## config.mk

```make
export PLATFORM = ihp-sg13g2
export DESIGN_NAME = instruction_fetch_unit
export DESIGN_NICKNAME = d
export VERILOG_FILES = /design/src/rtl/instruction_fetch_unit.sv
export SDC_FILE = /design/constraint.sdc
export NUM_CORES = 1
export LEC_CHECK = 0
export ABC_AREA = 1
export CAP_MARGIN = 10
export CORE_MARGIN = 17
export CORE_UTILIZATION = 56
export DETAILED_ROUTE_END_ITERATION = 16
export DONT_BUFFER_PORTS = 1
export PLACE_DENSITY = 0.87
export SETUP_SLACK_MARGIN = 0.4
export SLEW_MARGIN = 0
export SYNTH_ARGS = -nofsm -noshare
export SYNTH_HDL_FRONTEND = slang
export SYNTH_SLANG_ARGS = --single-unit
```

## constraint.sdc

```tcl
create_clock -name CLK -period 2.25 [get_ports CLK]
set_clock_uncertainty 0.1 [all_clocks]
set_input_delay 0.225 -clock CLK [delete_from_list [all_inputs] [get_ports CLK]]
set_output_delay 0.225 -clock CLK [all_outputs]
set_load 0.05 [all_outputs]
```

## src/rtl/instruction_fetch_unit.sv

```systemverilog
// -----------------------------------------------------------------------------
// instruction_fetch_unit
//
// Purpose:
//   Single-stage instruction fetch front end. It issues a word-aligned fetch
//   address to a synchronous instruction memory and presents the returned
//   instruction to decode, together with its PC and a valid flag. It supports:
//   - decode back-pressure (STALL), with a one-entry hold buffer;
//   - control-flow redirects (REDIRECT), with a one-cycle bubble penalty;
//   - synchronous reset to a parameterised start address.
//
// Ports:
//   CLK          in   1   clock, all state updates on the rising edge
//   RESET        in   1   synchronous, active-high reset
//   IMEM_ADDR    out  32  fetch address to instruction memory (register pc_req)
//   IMEM_INSTR   in   32  memory data, mem[IMEM_ADDR] captured at previous edge
//   STALL        in   1   decode cannot accept; hold the current IF output
//   REDIRECT     in   1   taken branch/jump; restart fetch at REDIRECT_PC
//   REDIRECT_PC  in   32  redirect target (low two bits ignored)
//   IF_PC        out  32  PC of the instruction on IF_INSTR (register pc_out)
//   IF_INSTR     out  32  held instruction when hold_vld=1, else IMEM_INSTR
//   IF_VALID     out  1   IF_PC/IF_INSTR carry a real instruction (vld_out)
//
// Operating states, decoded from the registers:
//   BUBBLE : vld_out=0
//   RUN    : vld_out=1, hold_vld=0
//   HELD   : vld_out=1, hold_vld=1
// -----------------------------------------------------------------------------
module instruction_fetch_unit #(
  parameter logic [31:0] RESET_PC = 32'h0000_0000
) (
  input  logic        CLK,
  input  logic        RESET,
  output logic [31:0] IMEM_ADDR,
  input  logic [31:0] IMEM_INSTR,
  input  logic        STALL,
  input  logic        REDIRECT,
  input  logic [31:0] REDIRECT_PC,
  output logic [31:0] IF_PC,
  output logic [31:0] IF_INSTR,
  output logic        IF_VALID
);

  // Fetch-request and fetch-output registers.
  logic [31:0] pc_req;
  logic [31:0] pc_out;
  logic        vld_out;
  logic [31:0] hold_instr;
  logic        hold_vld;

  logic [31:0] w_redirect_tgt;
  logic [31:0] w_pc_next;

  // Targets are forced to word alignment; masking (rather than slicing) keeps
  // every bit of REDIRECT_PC in use.
  assign w_redirect_tgt = REDIRECT_PC & 32'hFFFF_FFFC;

  // Sequential fetch; 32-bit modulo so 32'hFFFF_FFFC wraps to 0.
  assign w_pc_next = pc_req + 32'd4;

  // ---- request stage -> output stage boundary ----
  // Priority: RESET > REDIRECT > STALL > normal advance.
  always_ff @(posedge CLK) begin
    if (RESET) begin
      pc_req     <= RESET_PC;
      pc_out     <= 32'h0000_0000;
      vld_out    <= 1'b0;
      hold_vld   <= 1'b0;
      hold_instr <= 32'h0000_0000;
    end else if (REDIRECT) begin
      // The word arriving next cycle belongs to the old path, so the output
      // goes invalid for one cycle and any held instruction is dropped.
      pc_req   <= w_redirect_tgt;
      pc_out   <= pc_req;
      vld_out  <= 1'b0;
      hold_vld <= 1'b0;
    end else if (STALL) begin
      // Memory returns a new word on every edge, so the word currently on
      // IMEM_INSTR must be captured on the first stalled edge or it is lost.
      // Later stalled edges leave everything alone.
      if (!hold_vld) begin
        hold_instr <= IMEM_INSTR;
        hold_vld   <= 1'b1;
      end
    end else begin
      // Normal advance (also the stall-release edge): the instruction on the
      // output is consumed and pc_req's word, now arriving from memory,
      // becomes the new output.
      pc_out   <= pc_req;
      vld_out  <= 1'b1;
      pc_req   <= w_pc_next;
      hold_vld <= 1'b0;
    end
  end

  // ---- output stage ----
  assign IMEM_ADDR = pc_req;
  assign IF_PC     = pc_out;
  assign IF_VALID  = vld_out;
  assign IF_INSTR  = hold_vld ? hold_instr : IMEM_INSTR;

endmodule
```

* Word-level counts from Yosys, hierarchy flattened *
Index checks and enable logic that the tools add are counted.

cells by class
  add/subtract/negate cells = 1
  eq/ne operators = 1
  multiplexer cells = 6
  bitwise operators = 1
  reductions and logical operators = 2

operators by type and width
  kind                                                                      count
  32-bit two-way mux                                                        5
  32-bit by 3-bit adder with 32-bit output (second input constant)          1
  2-bit by 1-bit inequality test with 1-bit output (second input constant)  1
  2-bit AND reduction                                                       1
  2-bit OR reduction                                                        1
  1-bit two-way mux                                                         1
  1-bit inverter                                                            1

word-level totals
  register bits = 98
  bits of input ports = 68
  output and inout port bits = 97
  word-level logic and storage cells = 17

* Logic depth before layout (Yosys ltp) *
Gate-level depths: netlist of run 1.

  word-level depth = 3
  mapped depth = 14
  gate-level depth less buffers = 14

* Worst setup path after synthesis of run 1 *
No wires, ideal clock.

  kind = reg-to-reg
  from = register pc_req[2], in the netlist IMEM_ADDR[2]
  to = register pc_req[30], in the netlist IMEM_ADDR[30]
  setup time = 0.124 ns
  arrival time = 2.493 ns
  data required time = 2.026 ns
  setup slack = -0.467 ns
  cell stages (with the launch flop) = 15
  path buffers = 0
  period minus slack after synthesis = 2.717 ns
  path through = dfrbpq_1 -> nand3_1 -> nor3_2 -> nand4_1 -> nor3_2 -> nand4_1 -> nor3_2 -> nand4_1 -> nor3_2 -> nand4_1 -> nor3_2 -> nand3_1 -> nand2b_2 -> nand3_1 -> a21oi_2

on the way
  longest elaborated chain between the ends = 3

RTL lines
  element                                   RTL line  text
  from (decl)                               45        logic [31:0] pc_req;
  from (signal assigned)                    73        pc_req <= w_redirect_tgt;
  from (signal assigned)                    91        pc_req <= w_pc_next;
  32-bit by 3-bit adder with 32-bit output  59        assign w_pc_next = pc_req + 32'd4;
  32-bit two-way mux                        77        end else if (STALL) begin
  32-bit two-way mux                        70        end else if (REDIRECT) begin

No other way between the ends. The select of a mux whose other input is x is not followed.
A chain may end at the register's enable or synchronous reset.

* Worst setup path in the final report of run 1 *
  from = register pc_req[4], in the netlist IMEM_ADDR[4]
  to = register pc_req[31], in the netlist IMEM_ADDR[31]

The elaborated chain is that of the path after synthesis.

==> tab_implementation.tex, run 1 <==
\begin{tabular}{lr}
\hline
Metric & Value \\
\hline
\multicolumn{2}{l}{\textbf{Pwr}} \\
Power density relative to cell area & 350 nW/um2 \\
VDD IR-drop max & 4.45 mV \\
Lkg Pwr & 313 nW \\
Total chip power & 0.00396 W \\
\multicolumn{2}{l}{\textbf{Global routing}} \\
GR Layer Usage Metal2 & 29.9\% \\
GRT busiest layer & Metal2 \\
First-pass GRT wire length & 32.4 mm \\
Leftover overflow at the end of global routing & 0 \\
Antenna violations before repair & 0 \\
Metal4 GRT Util & 0.483\% \\
Number of global-route vias before repair & 4618 \\
Metal3 GRT Util & 16.0\% \\
Total global routing track utilization & 11.2\% \\
Maximum number of pins on one net before global-route repair & 33 \\
\multicolumn{2}{l}{\textbf{Floorplan}} \\
Top-level I/O count & 165 \\
Standard-cell rows & 32 \\
Placeable core area & 15000 um2 \\
Initial core utilization & 57.9\% \\
\# Taps & 0 \\
Die H & 158 um \\
Die outline width & 158 um \\
DIE AREA & 25100 um2 \\
\multicolumn{2}{l}{\textbf{STA}} \\
Final period demand of the worst path & 2.55 ns \\
Share of the cycle needed by the critical path after routing & 114\% \\
Post-route worst hold slack & -0.158 ns \\
Measured slew at the worst slew-check pin & 0.364 ns \\
Count of endpoints failing setup in the final report & 14 \\
Setup TNS & -3.07 ns \\
Slew HR & 85.5\% \\
Final-report hold violation count & 16 \\
Unrepaired setup endpoints after global routing & true \\
Setup slack after layout & -0.305 ns \\
Maximum frequency from static timing analysis & 391 MHz \\
Final number of max-transition violations & 0 \\
Number of max-fanout violations in the final report & 1 \\
\multicolumn{2}{l}{\textbf{Drt}} \\
Avg WL per Cell & 26.7 um \\
Number of vias in the routed layout & 5092 \\
Number of DRC markers after the initial detailed-route iteration & 462 \\
Aggregate routed wire length & 22.4 mm \\
Metal2 routed wirelength after detailed routing & 11.4 mm \\
Post-route antenna net violation count & 0 \\
DRC & 0 \\
Pre-Repair DR Iteration Count & 4 \\
Average via count per standard cell & 6.08 \\
Metal3 wirelength from detailed routing & 8.99 mm \\
WL Metal4 & 1.99 mm \\
\multicolumn{2}{l}{\textbf{Placement}} \\
Number of input and output port buffers inserted & 0 \\
HPWL after DPL & 14.8 mm \\
Weighted congestion at the end of routability-driven global placement & 0.556 \\
\multicolumn{2}{l}{\textbf{Setup path}} \\
Arrival time worst endpoint & 2.65 ns \\
Worst path required time & 2.34 ns \\
Worst-path maximum fanout & 5 \\
Type of destination of the critical path & register \\
Worst setup SP type & register \\
CP cell instances & nand3\_1 > nor3\_2 > nand4\_1 > nor3\_2 > nand4\_1 > nor3\_2 > nand4\_1 > nor3\_2 > nand4\_1 > nor3\_2 > nand3\_1 > nand2\_1 > nand3\_1 > a21oi\_1 \\
Setup CP Type & register to register \\
Largest stage delay on the critical path & 0.21 ns \\
Cell family contributing the most delay on the critical path & simple AND/OR/NAND/NOR gates \\
Cell type of the slowest stage on the worst timing path & nand4\_1 \\
Crit path buf inv count & 0 \\
Cell mode on critical path & nor3\_2 \\
\multicolumn{2}{l}{\textbf{Outcome}} \\
Violated checks & hold timing, fanout limit, setup timing \\
Run status & finished, violations left \\
\multicolumn{2}{l}{\textbf{Worst hold path}} \\
Min-delay worst type & primary input to register \\
\multicolumn{2}{l}{\textbf{Cells and area}} \\
Nets & 893 \\
Commonest non-fill, non-tap cell in the layout & a21oi\_1 \\
Filler Cell Count & 591 \\
Share of cells above drive strength 1 & 10.1\% \\
Number of diodes added for antenna fixing & 0 \\
Commonest cells after routing, fill and taps aside & a21oi\_1, buf\_1, tiehi, dfrbpq\_1, inv\_1 \\
Area Growth Syn to Fin & 30.4\% \\
\multicolumn{2}{l}{\textbf{Flow run}} \\
Maximum Capacitance Violations & 0 \\
\multicolumn{2}{l}{\textbf{Clock network}} \\
Cell at the root of the clock tree & buf\_4 \\
TritonCTS Sinks & 94 \\
Deepest level of the CTS H-tree & 4 \\
Deepest clock path buffer count & 2 \\
Total CTS buffers & 17 \\
CTS tree & done \\
Clk slew on worst S/H paths & 0.04 ns \\
Clock latency of the later-clocked register in the worst-skew pair & 0.33 ns \\
\multicolumn{2}{l}{\textbf{Synthesis}} \\
Mean instance size in the synthesized netlist & 14.7 um2 \\
Area of the mapped netlist & 8670 um2 \\
Number of distinct library cells after synthesis & 21 \\
Number of register bits inferred by synthesis & 94 \\
Number of instances in the synthesized netlist & 591 \\
Total of warnings raised by yosys & 1 \\
Fraction of the yosys area taken by sequential cells & 53.1\% \\
\hline
\end{tabular}
## timing repair
action                                  CTS  global route
hold buffers                             49             1
pin swaps                                 3             7
setup buffers                            29            14
hold endpoints to repair                 62            17
endpoints found under the setup margin   10            55
resized for setup                         6            57
## cell usage after synthesis
cell type    n  share of area, %
buf_8        1              0.27
dfrbpq_1    94                53
nand2b_2     1              0.17
nor3_2       5              0.94
a21oi_1    123                13
nor2_1       7              0.59
nand3_1     28               2.9
nand2_1     58               4.9
a22oi_1     23               2.9
buf_1       43               3.6
xnor2_1      3              0.50
nand2b_1    11               1.2
inv_1      110               6.9
nand4_1      5              0.63
tielo        1             0.084
a221oi_1     4              0.67
nand3b_1     1              0.15
a21oi_2      1              0.17
buf_2        1              0.10
tiehi        1             0.084
o21ai_1     70               7.3
## layer usage
metal	vias up	part of all wire (%)
Metal4	0	8.9
Metal2	2353	51
Metal1	2411	-
Metal3	328	40
Metal5	-	0
## cell families (layout without fill, tap and decap cells)
kind of cell | Yosys count | in the layout | share of synthesized area, %
flops | 94 | 94 | 53.1
xor+xnor | 3 | 3 | 0.502
simple gates | 116 | 116 | 11.4
compound gates | 221 | 221 | 23.9
other cells | 2 | 98 | 0.167
buf+inv | 155 | 306 | 10.9
## stage by stage
step | hold WS, ns | setup slack (ns) | instance area, um2 | cells | util [%]
after floorplan | 0.202 | -0.366 | 9370 | 687 | -
after global placement | 0.184 | 0.0847 | 9540 | 713 | 63.7
after detailed placement | 0.187 | -0.0120 | 9540 | 713 | 63.7
after CTS | -0.169 | 0.0571 | 11100 | 823 | 73.9
after global routing | -0.199 | -0.456 | 11300 | 838 | 75.5
final | -0.158 | -0.305 | 11300 | 838 | 75.5
## power breakdown
| part | total [W] | internal (W) | switching [W] |
|---|---|---|---|
| Clock | 0.00104 | 0.000604 | 0.000441 |
| Sequential | 0.00251 | 0.00238 | 0.000135 |
| Combinational | 0.000402 | 0.000125 | 0.000277 |
| Total | 0.00396 | 0.00311 | 0.000853 |
## flip-flops by register name, summed over array words and instances (netlist names)
signal	count
hold_vld	1
IMEM_ADDR	30
hold_instr	32
IF_PC	30
IF_VALID	1
## worst reg2reg max path, stage delays in order, from the launching register on
cell and delay, ns:
dfrbpq_2 0.19, nand3_1 0.12, nor3_2 0.11, nand4_1 0.21, nor3_2 0.18, nand4_1 0.19, nor3_2 0.13, nand4_1 0.19
nor3_2 0.15, nand4_1 0.21, nor3_2 0.21, nand3_1 0.15, nand2_1 0.06, nand3_1 0.09, a21oi_1 0.12
## area by class of cell
type	count	area [um2]	area share [%]
clock buffers	30	486	4.30
repair buffers	164	1680	14.8
multi-input cells	340	3160	27.9
flip-flops and latches	94	4610	40.8
clock inverters	2	10.9	0.0963
inverters	110	651	5.76
tie cells	98	711	6.29
## path summary, 6_finish.rpt
check / startpoint / to / slack (ns) / cells after the start
worst max-delay path: IMEM_ADDR[4] / IMEM_ADDR[31] / -0.30 / 14
worst min-delay path: RESET / IMEM_ADDR[16] / -0.16 / 1
worst max register to register: IMEM_ADDR[4] / IMEM_ADDR[31] / -0.30 / 14
worst min register to register: hold_instr[4] / hold_instr[4] / 0.24 / 2
(Power assumes the default switching activity.)
==> inputs of run 2 (changes only) <==
--- a/config.mk
+++ b/config.mk
@@ -7,11 +7,13 @@
 export LEC_CHECK = 0
 export ABC_AREA = 1
 export CAP_MARGIN = 10
+export CELL_PAD_IN_SITES_DETAIL_PLACEMENT = 0
+export CELL_PAD_IN_SITES_GLOBAL_PLACEMENT = 1
 export CORE_MARGIN = 17
-export CORE_UTILIZATION = 56
+export CORE_UTILIZATION = 35
 export DETAILED_ROUTE_END_ITERATION = 16
 export DONT_BUFFER_PORTS = 1
-export PLACE_DENSITY = 0.87
+export PLACE_DENSITY = 0.75
 export SETUP_SLACK_MARGIN = 0.4
 export SLEW_MARGIN = 0
 export SYNTH_ARGS = -nofsm -noshare
==> tab_implementation.tex, run 2 (synthesis results as in run 1) <==
\begin{tabular}{lr}
\hline
Metric & Value \\
\hline
\multicolumn{2}{l}{\textbf{Outcome}} \\
Run status & finished, violations left (unchanged) \\
Violated checks & hold timing, fanout limit, setup timing (unchanged) \\
\multicolumn{2}{l}{\textbf{Clock network}} \\
Deepest level of the CTS H-tree & 4 (unchanged) \\
Cell at the root of the clock tree & buf\_8 (was buf\_4) \\
CTS tree & done (unchanged) \\
Deepest clock path buffer count & 2 (unchanged) \\
Total CTS buffers & 17 (unchanged) \\
Clock latency of the later-clocked register in the worst-skew pair & 0.31 ns (was 0.33 ns) \\
TritonCTS Sinks & 94 (unchanged) \\
Clk slew on worst S/H paths & 0.03 ns (was 0.04 ns) \\
\multicolumn{2}{l}{\textbf{Placement}} \\
Weighted congestion at the end of routability-driven global placement & 0.530 (was 0.556) \\
Number of input and output port buffers inserted & 0 (unchanged) \\
Number of instances in the placed design & 712 (was 713) \\
HPWL after DPL & 15.3 mm (was 14.8 mm) \\
\multicolumn{2}{l}{\textbf{Cells and area}} \\
Register ranked first by flip-flop count & hold\_instr (unchanged) \\
Commonest cells after routing, fill and taps aside & a21oi\_1, inv\_1, tiehi, dfrbpq\_1, buf\_1 (was a21oi\_1, buf\_1, tiehi, dfrbpq\_1, inv\_1) \\
Finished Layout Cells & 791 (was 838) \\
Commonest non-fill, non-tap cell in the layout & a21oi\_1 (unchanged) \\
Area Growth Syn to Fin & 28.3\% (was 30.4\%) \\
Share of cells above drive strength 1 & 5.94\% (was 10.1\%) \\
Number of flip-flops under the largest register name & 32 (unchanged) \\
Filler Cell Count & 1482 (was 591) \\
Number of diodes added for antenna fixing & 0 (unchanged) \\
Nets & 846 (was 893) \\
\multicolumn{2}{l}{\textbf{STA}} \\
Final-report hold violation count & 12 (was 16) \\
Post-route worst hold slack & -0.130 ns (was -0.158 ns) \\
Setup slack after layout & -0.0446 ns (was -0.305 ns) \\
Count of endpoints failing setup in the final report & 3 (was 14) \\
Number of max-fanout violations in the final report & 1 (unchanged) \\
Unrepaired setup endpoints after global routing & true (unchanged) \\
Maximum frequency from static timing analysis & 436 MHz (was 391 MHz) \\
Measured slew at the worst slew-check pin & 0.345 ns (was 0.364 ns) \\
Final number of max-transition violations & 0 (unchanged) \\
Slew HR & 86.2\% (was 85.5\%) \\
Final period demand of the worst path & 2.29 ns (was 2.55 ns) \\
Share of the cycle needed by the critical path after routing & 102\% (was 114\%) \\
Setup TNS & -0.0658 ns (was -3.07 ns) \\
\multicolumn{2}{l}{\textbf{Drt}} \\
Metal2 routed wirelength after detailed routing & 10.2 mm (was 11.4 mm) \\
WL Metal4 & 434 um (was 1.99 mm) \\
Top metal layer carrying routed signals & Metal4 (unchanged) \\
Metal3 wirelength from detailed routing & 9.02 mm (was 8.99 mm) \\
Pre-Repair DR Iteration Count & 4 (unchanged) \\
DRC & 0 (unchanged) \\
Avg WL per Cell & 24.8 um (was 26.7 um) \\
Number of vias in the routed layout & 4395 (was 5092) \\
Post-route antenna net violation count & 0 (unchanged) \\
Average via count per standard cell & 5.56 (was 6.08) \\
Aggregate routed wire length & 19.6 mm (was 22.4 mm) \\
Number of DRC markers after the initial detailed-route iteration & 134 (was 462) \\
\multicolumn{2}{l}{\textbf{Floorplan}} \\
Die outline width & 191 um (was 158 um) \\
Placeable core area & 24300 um2 (was 15000 um2) \\
Standard-cell rows & 41 (was 32) \\
Initial core utilization & 35.6\% (was 57.9\%) \\
\# Taps & 0 (unchanged) \\
Die H & 191 um (was 158 um) \\
Top-level I/O count & 165 (unchanged) \\
DIE AREA & 36600 um2 (was 25100 um2) \\
\multicolumn{2}{l}{\textbf{Setup path}} \\
Type of destination of the critical path & register (unchanged) \\
Worst-path maximum fanout & 7 (was 5) \\
Worst setup SP type & register (unchanged) \\
Worst path required time & 2.33 ns (was 2.34 ns) \\
Arrival time worst endpoint & 2.38 ns (was 2.65 ns) \\
Setup CP Type & register to register (unchanged) \\
\multicolumn{2}{l}{\textbf{Worst hold path}} \\
Min-delay worst type & primary input to register (unchanged) \\
\multicolumn{2}{l}{\textbf{Flow run}} \\
Maximum Capacitance Violations & 0 (unchanged) \\
\multicolumn{2}{l}{\textbf{Global routing}} \\
Leftover overflow at the end of global routing & 0 (unchanged) \\
Maximum number of pins on one net before global-route repair & 33 (unchanged) \\
Total global routing track utilization & 7.29\% (was 11.2\%) \\
Antenna violations before repair & 0 (unchanged) \\
Number of global-route vias before repair & 4506 (was 4618) \\
First-pass GRT wire length & 30.3 mm (was 32.4 mm) \\
\multicolumn{2}{l}{\textbf{Pwr}} \\
Lkg Pwr & 879 nW (was 313 nW) \\
Total chip power & 0.00454 W (was 0.00396 W) \\
VDD IR-drop max & 6.34 mV (was 4.45 mV) \\
Power density relative to cell area & 409 nW/um2 (was 350 nW/um2) \\
\hline
\end{tabular}
[run 2: cell count changes in the layout (fill, tap and decap cells not counted), sizes merged]
cell	change
buf	-32
dlygate4sd3	-15
[run 2: worst paths after layout]
path                        from        endpoint  slack (ns)  cells after the start
setup / recovery    IMEM_ADDR[4]   IMEM_ADDR[26]       -0.04                     16
hold / removal             RESET   IMEM_ADDR[30]       -0.13                      1
setup reg to reg    IMEM_ADDR[4]   IMEM_ADDR[26]       -0.04                     16
hold reg to reg   hold_instr[22]  hold_instr[22]        0.23                      2
[run 2: area by class of cell]
cell class | instances | area [um2] | share of cell area (%)
inverter | 110 | 611 | 5.50
tie | 98 | 711 | 6.39
clock inverter | 2 | 10.9 | 0.0978
clock buffer | 30 | 844 | 7.58
timing repair buffer | 117 | 1220 | 11.0
sequential | 94 | 4610 | 41.5
multi-input combinational | 340 | 3120 | 28.0
[run 2: metrics by stage]
stage / hold slack [ns] / area, um2 / worst slack [ns] / util [%]
2_1_floorplan: 0.202 / 9370 / -0.366 / -
3_3_place_gp: 0.187 / 9560 / -0.0318 / 39.3
3_5_place_dp: 0.188 / 9560 / -0.0953 / 39.3
4_1_cts: -0.142 / 11000 / 0.0210 / 45.0
5_1_grt: -0.174 / 11100 / -0.215 / 45.7
6_report: -0.130 / 11100 / -0.0446 / 45.7
[run 2: what timing repair did]
action	CTS	global route
gates cloned	0	0
hold endpoints to repair	40	20
endpoints found under the setup margin	11	29
hold buffers	29	6
resized for setup	0	21
pin swaps	1	0
setup buffers	7	5
[run 2: metal layers]
| layer | track usage, % | up-vias |
|---|---|---|
| Metal5 | 0 | - |
| Metal4 | 0.0729 | 0 |
| Metal3 | 12.0 | 68 |
| Metal2 | 17.7 | 2010 |
| Metal1 | - | 2317 |
[run 2: critical path: stages (launching register included)]
cell and delay (ns):
dfrbpq_2 0.19, nand3_1 0.12, nor3_2 0.11, nand4_1 0.18
nor3_2 0.13, nand4_1 0.17, nor3_2 0.12, nand4_1 0.16
nor3_2 0.13, nand4_1 0.19, nor3_2 0.14, buf_8 0.11
buf_1 0.09, buf_8 0.08, nor2_2 0.02, a22oi_1 0.08
a21oi_1 0.07
[run 2: power breakdown]
part           internal [W]  total, W  switching [W]
logic              0.000110  0.000368       0.000258
clock network       0.00113   0.00166       0.000529
registers           0.00238   0.00252       0.000132
==> inputs of run 3 (changes only) <==
--- a/config.mk
+++ b/config.mk
@@ -10,10 +10,10 @@
 export CELL_PAD_IN_SITES_DETAIL_PLACEMENT = 0
 export CELL_PAD_IN_SITES_GLOBAL_PLACEMENT = 1
 export CORE_MARGIN = 17
-export CORE_UTILIZATION = 35
+export CORE_UTILIZATION = 30
 export DETAILED_ROUTE_END_ITERATION = 16
 export DONT_BUFFER_PORTS = 1
-export PLACE_DENSITY = 0.75
+export PLACE_DENSITY = 0.67
 export SETUP_SLACK_MARGIN = 0.4
 export SLEW_MARGIN = 0
 export SYNTH_ARGS = -nofsm -noshare
==> tab_implementation.tex, run 3 (synthesis results as in run 1) <==
\begin{tabular}{lr}
\hline
Metric & Value \\
\hline
\multicolumn{2}{l}{\textbf{Setup path}} \\
Arrival time worst endpoint & 2.30 ns (was 2.38 ns) \\
Worst-path maximum fanout & 7 (unchanged) \\
Path depth of the worst reg2reg path & 15 (was 16) \\
Type of destination of the critical path & register (unchanged) \\
Minimum setup slack among reg-to-reg paths & 0.03 ns (was -0.04 ns) \\
Worst setup SP type & register (unchanged) \\
Worst flop-to-flop path endpoint & IMEM\_ADDR[27] (was IMEM\_ADDR[26]) \\
Worst path required time & 2.32 ns (was 2.33 ns) \\
Setup CP Type & register to register (unchanged) \\
Worst reg2reg startpoint & IMEM\_ADDR[3] (was IMEM\_ADDR[4]) \\
\multicolumn{2}{l}{\textbf{STA}} \\
Count of endpoints failing setup in the final report & 0 (was 3) \\
Final number of max-transition violations & 0 (unchanged) \\
Unrepaired setup endpoints after global routing & true (unchanged) \\
Final period demand of the worst path & 2.22 ns (was 2.29 ns) \\
Final-report hold violation count & 12 (unchanged) \\
Slew HR & 85.9\% (was 86.2\%) \\
Number of max-fanout violations in the final report & 1 (unchanged) \\
Maximum frequency from static timing analysis & 449 MHz (was 436 MHz) \\
Post-route worst hold slack & -0.122 ns (was -0.130 ns) \\
Share of the cycle needed by the critical path after routing & 98.9\% (was 102\%) \\
Measured slew at the worst slew-check pin & 0.353 ns (was 0.345 ns) \\
\multicolumn{2}{l}{\textbf{Clock network}} \\
CTS tree & done (unchanged) \\
Hold buffer count at cts & 29 (unchanged) \\
Total CTS buffers & 17 (unchanged) \\
Clock latency of the later-clocked register in the worst-skew pair & 0.29 ns (was 0.31 ns) \\
TritonCTS Sinks & 94 (unchanged) \\
Clk slew on worst S/H paths & 0.03 ns (about the same) \\
Deepest level of the CTS H-tree & 4 (unchanged) \\
Cell at the root of the clock tree & buf\_8 (unchanged) \\
Deepest clock path buffer count & 2 (unchanged) \\
\multicolumn{2}{l}{\textbf{Floorplan}} \\
Standard-cell rows & 44 (was 41) \\
Initial core utilization & 30.8\% (was 35.6\%) \\
Top-level I/O count & 165 (unchanged) \\
Die H & 204 um (was 191 um) \\
Die outline width & 204 um (was 191 um) \\
DIE AREA & 41600 um2 (was 36600 um2) \\
Placeable core area & 28200 um2 (was 24300 um2) \\
\# Taps & 0 (unchanged) \\
\multicolumn{2}{l}{\textbf{Cells and area}} \\
Area Growth Syn to Fin & 27.8\% (was 28.3\%) \\
Finished Layout Cells & 794 (was 791) \\
Nets & 849 (was 846) \\
Commonest non-fill, non-tap cell in the layout & a21oi\_1 (unchanged) \\
Share of cells above drive strength 1 & 5.92\% (was 5.94\%) \\
Number of flip-flops under the largest register name & 32 (unchanged) \\
Register ranked first by flip-flop count & hold\_instr (unchanged) \\
Final cell utilization of the core & 39.3\% (was 45.7\%) \\
Commonest cells after routing, fill and taps aside & a21oi\_1, inv\_1, tiehi, dfrbpq\_1, buf\_1 (unchanged) \\
Number of diodes added for antenna fixing & 0 (unchanged) \\
\multicolumn{2}{l}{\textbf{Outcome}} \\
Violated checks & hold timing, fanout limit (was hold timing, fanout limit, setup timing) \\
Run status & finished, violations left (unchanged) \\
\multicolumn{2}{l}{\textbf{Worst hold path}} \\
Worst hold path startpoint & RESET (unchanged) \\
Min-delay worst type & primary input to register (unchanged) \\
Worst hold path cell count & 1 (unchanged) \\
Sink of the worst hold path & IMEM\_ADDR[30] (unchanged) \\
\multicolumn{2}{l}{\textbf{Drt}} \\
Average via count per standard cell & 5.52 (was 5.56) \\
Avg WL per Cell & 26.7 um (was 24.8 um) \\
Pre-Repair DR Iteration Count & 5 (was 4) \\
Aggregate routed wire length & 21.2 mm (was 19.6 mm) \\
Number of vias in the routed layout & 4386 (was 4395) \\
DRC & 0 (unchanged) \\
Number of DRC markers after the initial detailed-route iteration & 152 (was 134) \\
Post-route antenna net violation count & 0 (unchanged) \\
\multicolumn{2}{l}{\textbf{Pwr}} \\
Portion of total power attributed to sequential cells & 55.4\% (was 55.3\%) \\
Clock group share of total power & 36.6\% (about the same) \\
VDD IR-drop max & 10.1 mV (was 6.34 mV) \\
Power density relative to cell area & 410 nW/um2 (was 409 nW/um2) \\
Reported net switching power & 0.000926 W (was 0.000919 W) \\
Lkg Pwr & 1110 nW (was 879 nW) \\
Share of total power consumed by net switching & 20.4\% (was 20.2\%) \\
Combinational group share of total power & 8.0\% (was 8.1\%) \\
Internal power of the cells & 0.00362 W (was 0.00363 W) \\
\multicolumn{2}{l}{\textbf{Global routing}} \\
Total global routing track utilization & 6.81\% (was 7.29\%) \\
Leftover overflow at the end of global routing & 0 (unchanged) \\
Number of global-route vias before repair & 4457 (was 4506) \\
First-pass GRT wire length & 32.0 mm (was 30.3 mm) \\
Antenna violations before repair & 0 (unchanged) \\
Maximum number of pins on one net before global-route repair & 25 (was 33) \\
\multicolumn{2}{l}{\textbf{Placement}} \\
HPWL after DPL & 16.4 mm (was 15.3 mm) \\
Weighted congestion at the end of routability-driven global placement & 0.541 (was 0.530) \\
Number of input and output port buffers inserted & 0 (unchanged) \\
Number of instances in the placed design & 712 (unchanged) \\
\multicolumn{2}{l}{\textbf{Flow run}} \\
Maximum Capacitance Violations & 0 (unchanged) \\
\hline
\end{tabular}
[run 3: metrics by stage]
stage	TNS, ns	area (um2)	hold WS, ns	worst slack (ns)	power, W
4_1_cts	0	11000	-0.140	0.0206	0.00459
3_3_place_gp	-0.0350	9540	0.186	-0.0225	0.00286
6_report	0	11100	-0.122	0.0251	0.00454
2_1_floorplan	-1.84	9370	0.202	-0.366	0.00278
3_5_place_dp	-0.300	9540	0.186	-0.0910	0.00286
5_1_grt	-0.938	11100	-0.146	-0.145	0.00469
[run 3: cell type report]
type	instances	area (um2)
sequential	94	4610
clock inverter	2	10.9
multi-input combinational	340	3110
tie	98	711
inverter	110	604
fill	1820	17100
timing repair buffer	120	1180
clock buffer	30	844
[run 3: routing by layer]
| metal | track usage (%) | vias to the layer above | wire length, um |
|---|---|---|---|
| Metal5 | 0 | - | 0 |
| Metal2 | 16.4 | 1982 | 11000 |
| Metal4 | 0.0214 | 0 | 416 |
| Metal1 | - | 2334 | - |
| Metal3 | 11.4 | 70 | 9840 |
[run 3: worst max-delay path, stage by stage, from the launching register on]
cell and delay [ns]:
dfrbpq_2 0.18, nand3_1 0.12, nor3_2 0.11, nand4_1 0.15, nor3_2 0.12, nand4_1 0.18
nor3_2 0.14, nand4_1 0.17, nor3_2 0.13, nand4_1 0.16, nor3_2 0.12, buf_8 0.11
buf_1 0.08, buf_8 0.07, xnor2_1 0.08, a21oi_1 0.08
[run 3: worst max-delay path by stage]
stage,start,end,slack (ns),cells after the start
3_5_place_dp,IMEM_ADDR[3],IMEM_ADDR[30],-0.09,14
3_3_place_gp,IMEM_ADDR[4],IMEM_ADDR[30],-0.02,14
5_1_grt,IMEM_ADDR[3],IMEM_ADDR[31],-0.15,15
4_1_cts,IMEM_ADDR[3],IMEM_ADDR[30],0.02,15
6_report,IMEM_ADDR[3],IMEM_ADDR[27],0.03,15
2_1_floorplan,IMEM_ADDR[4],IMEM_ADDR[30],-0.37,14
[run 3: what timing repair did]
| action | 4_1_cts | 5_1_grt |
|---|---|---|
| pin swaps | 2 | 2 |
| endpoints found under the setup margin | 11 | 34 |
| setup buffers | 15 | 5 |
| endpoints found under the hold margin | 39 | 12 |
| gates resized for setup | 5 | 12 |
[run 3: power by group through the flow]
| stage | logic [W] | clock network [W] | registers (W) |
|---|---|---|---|
| finish | 0.000363 | 0.00166 | 0.00252 |
| global route | 0.000402 | 0.00176 | 0.00253 |
| CTS | 0.000361 | 0.00171 | 0.00252 |
| detailed placement | 0.000324 | 0 | 0.00254 |
| global placement | 0.000321 | 0 | 0.00254 |
| floorplan | 0.000243 | 0 | 0.00254 |
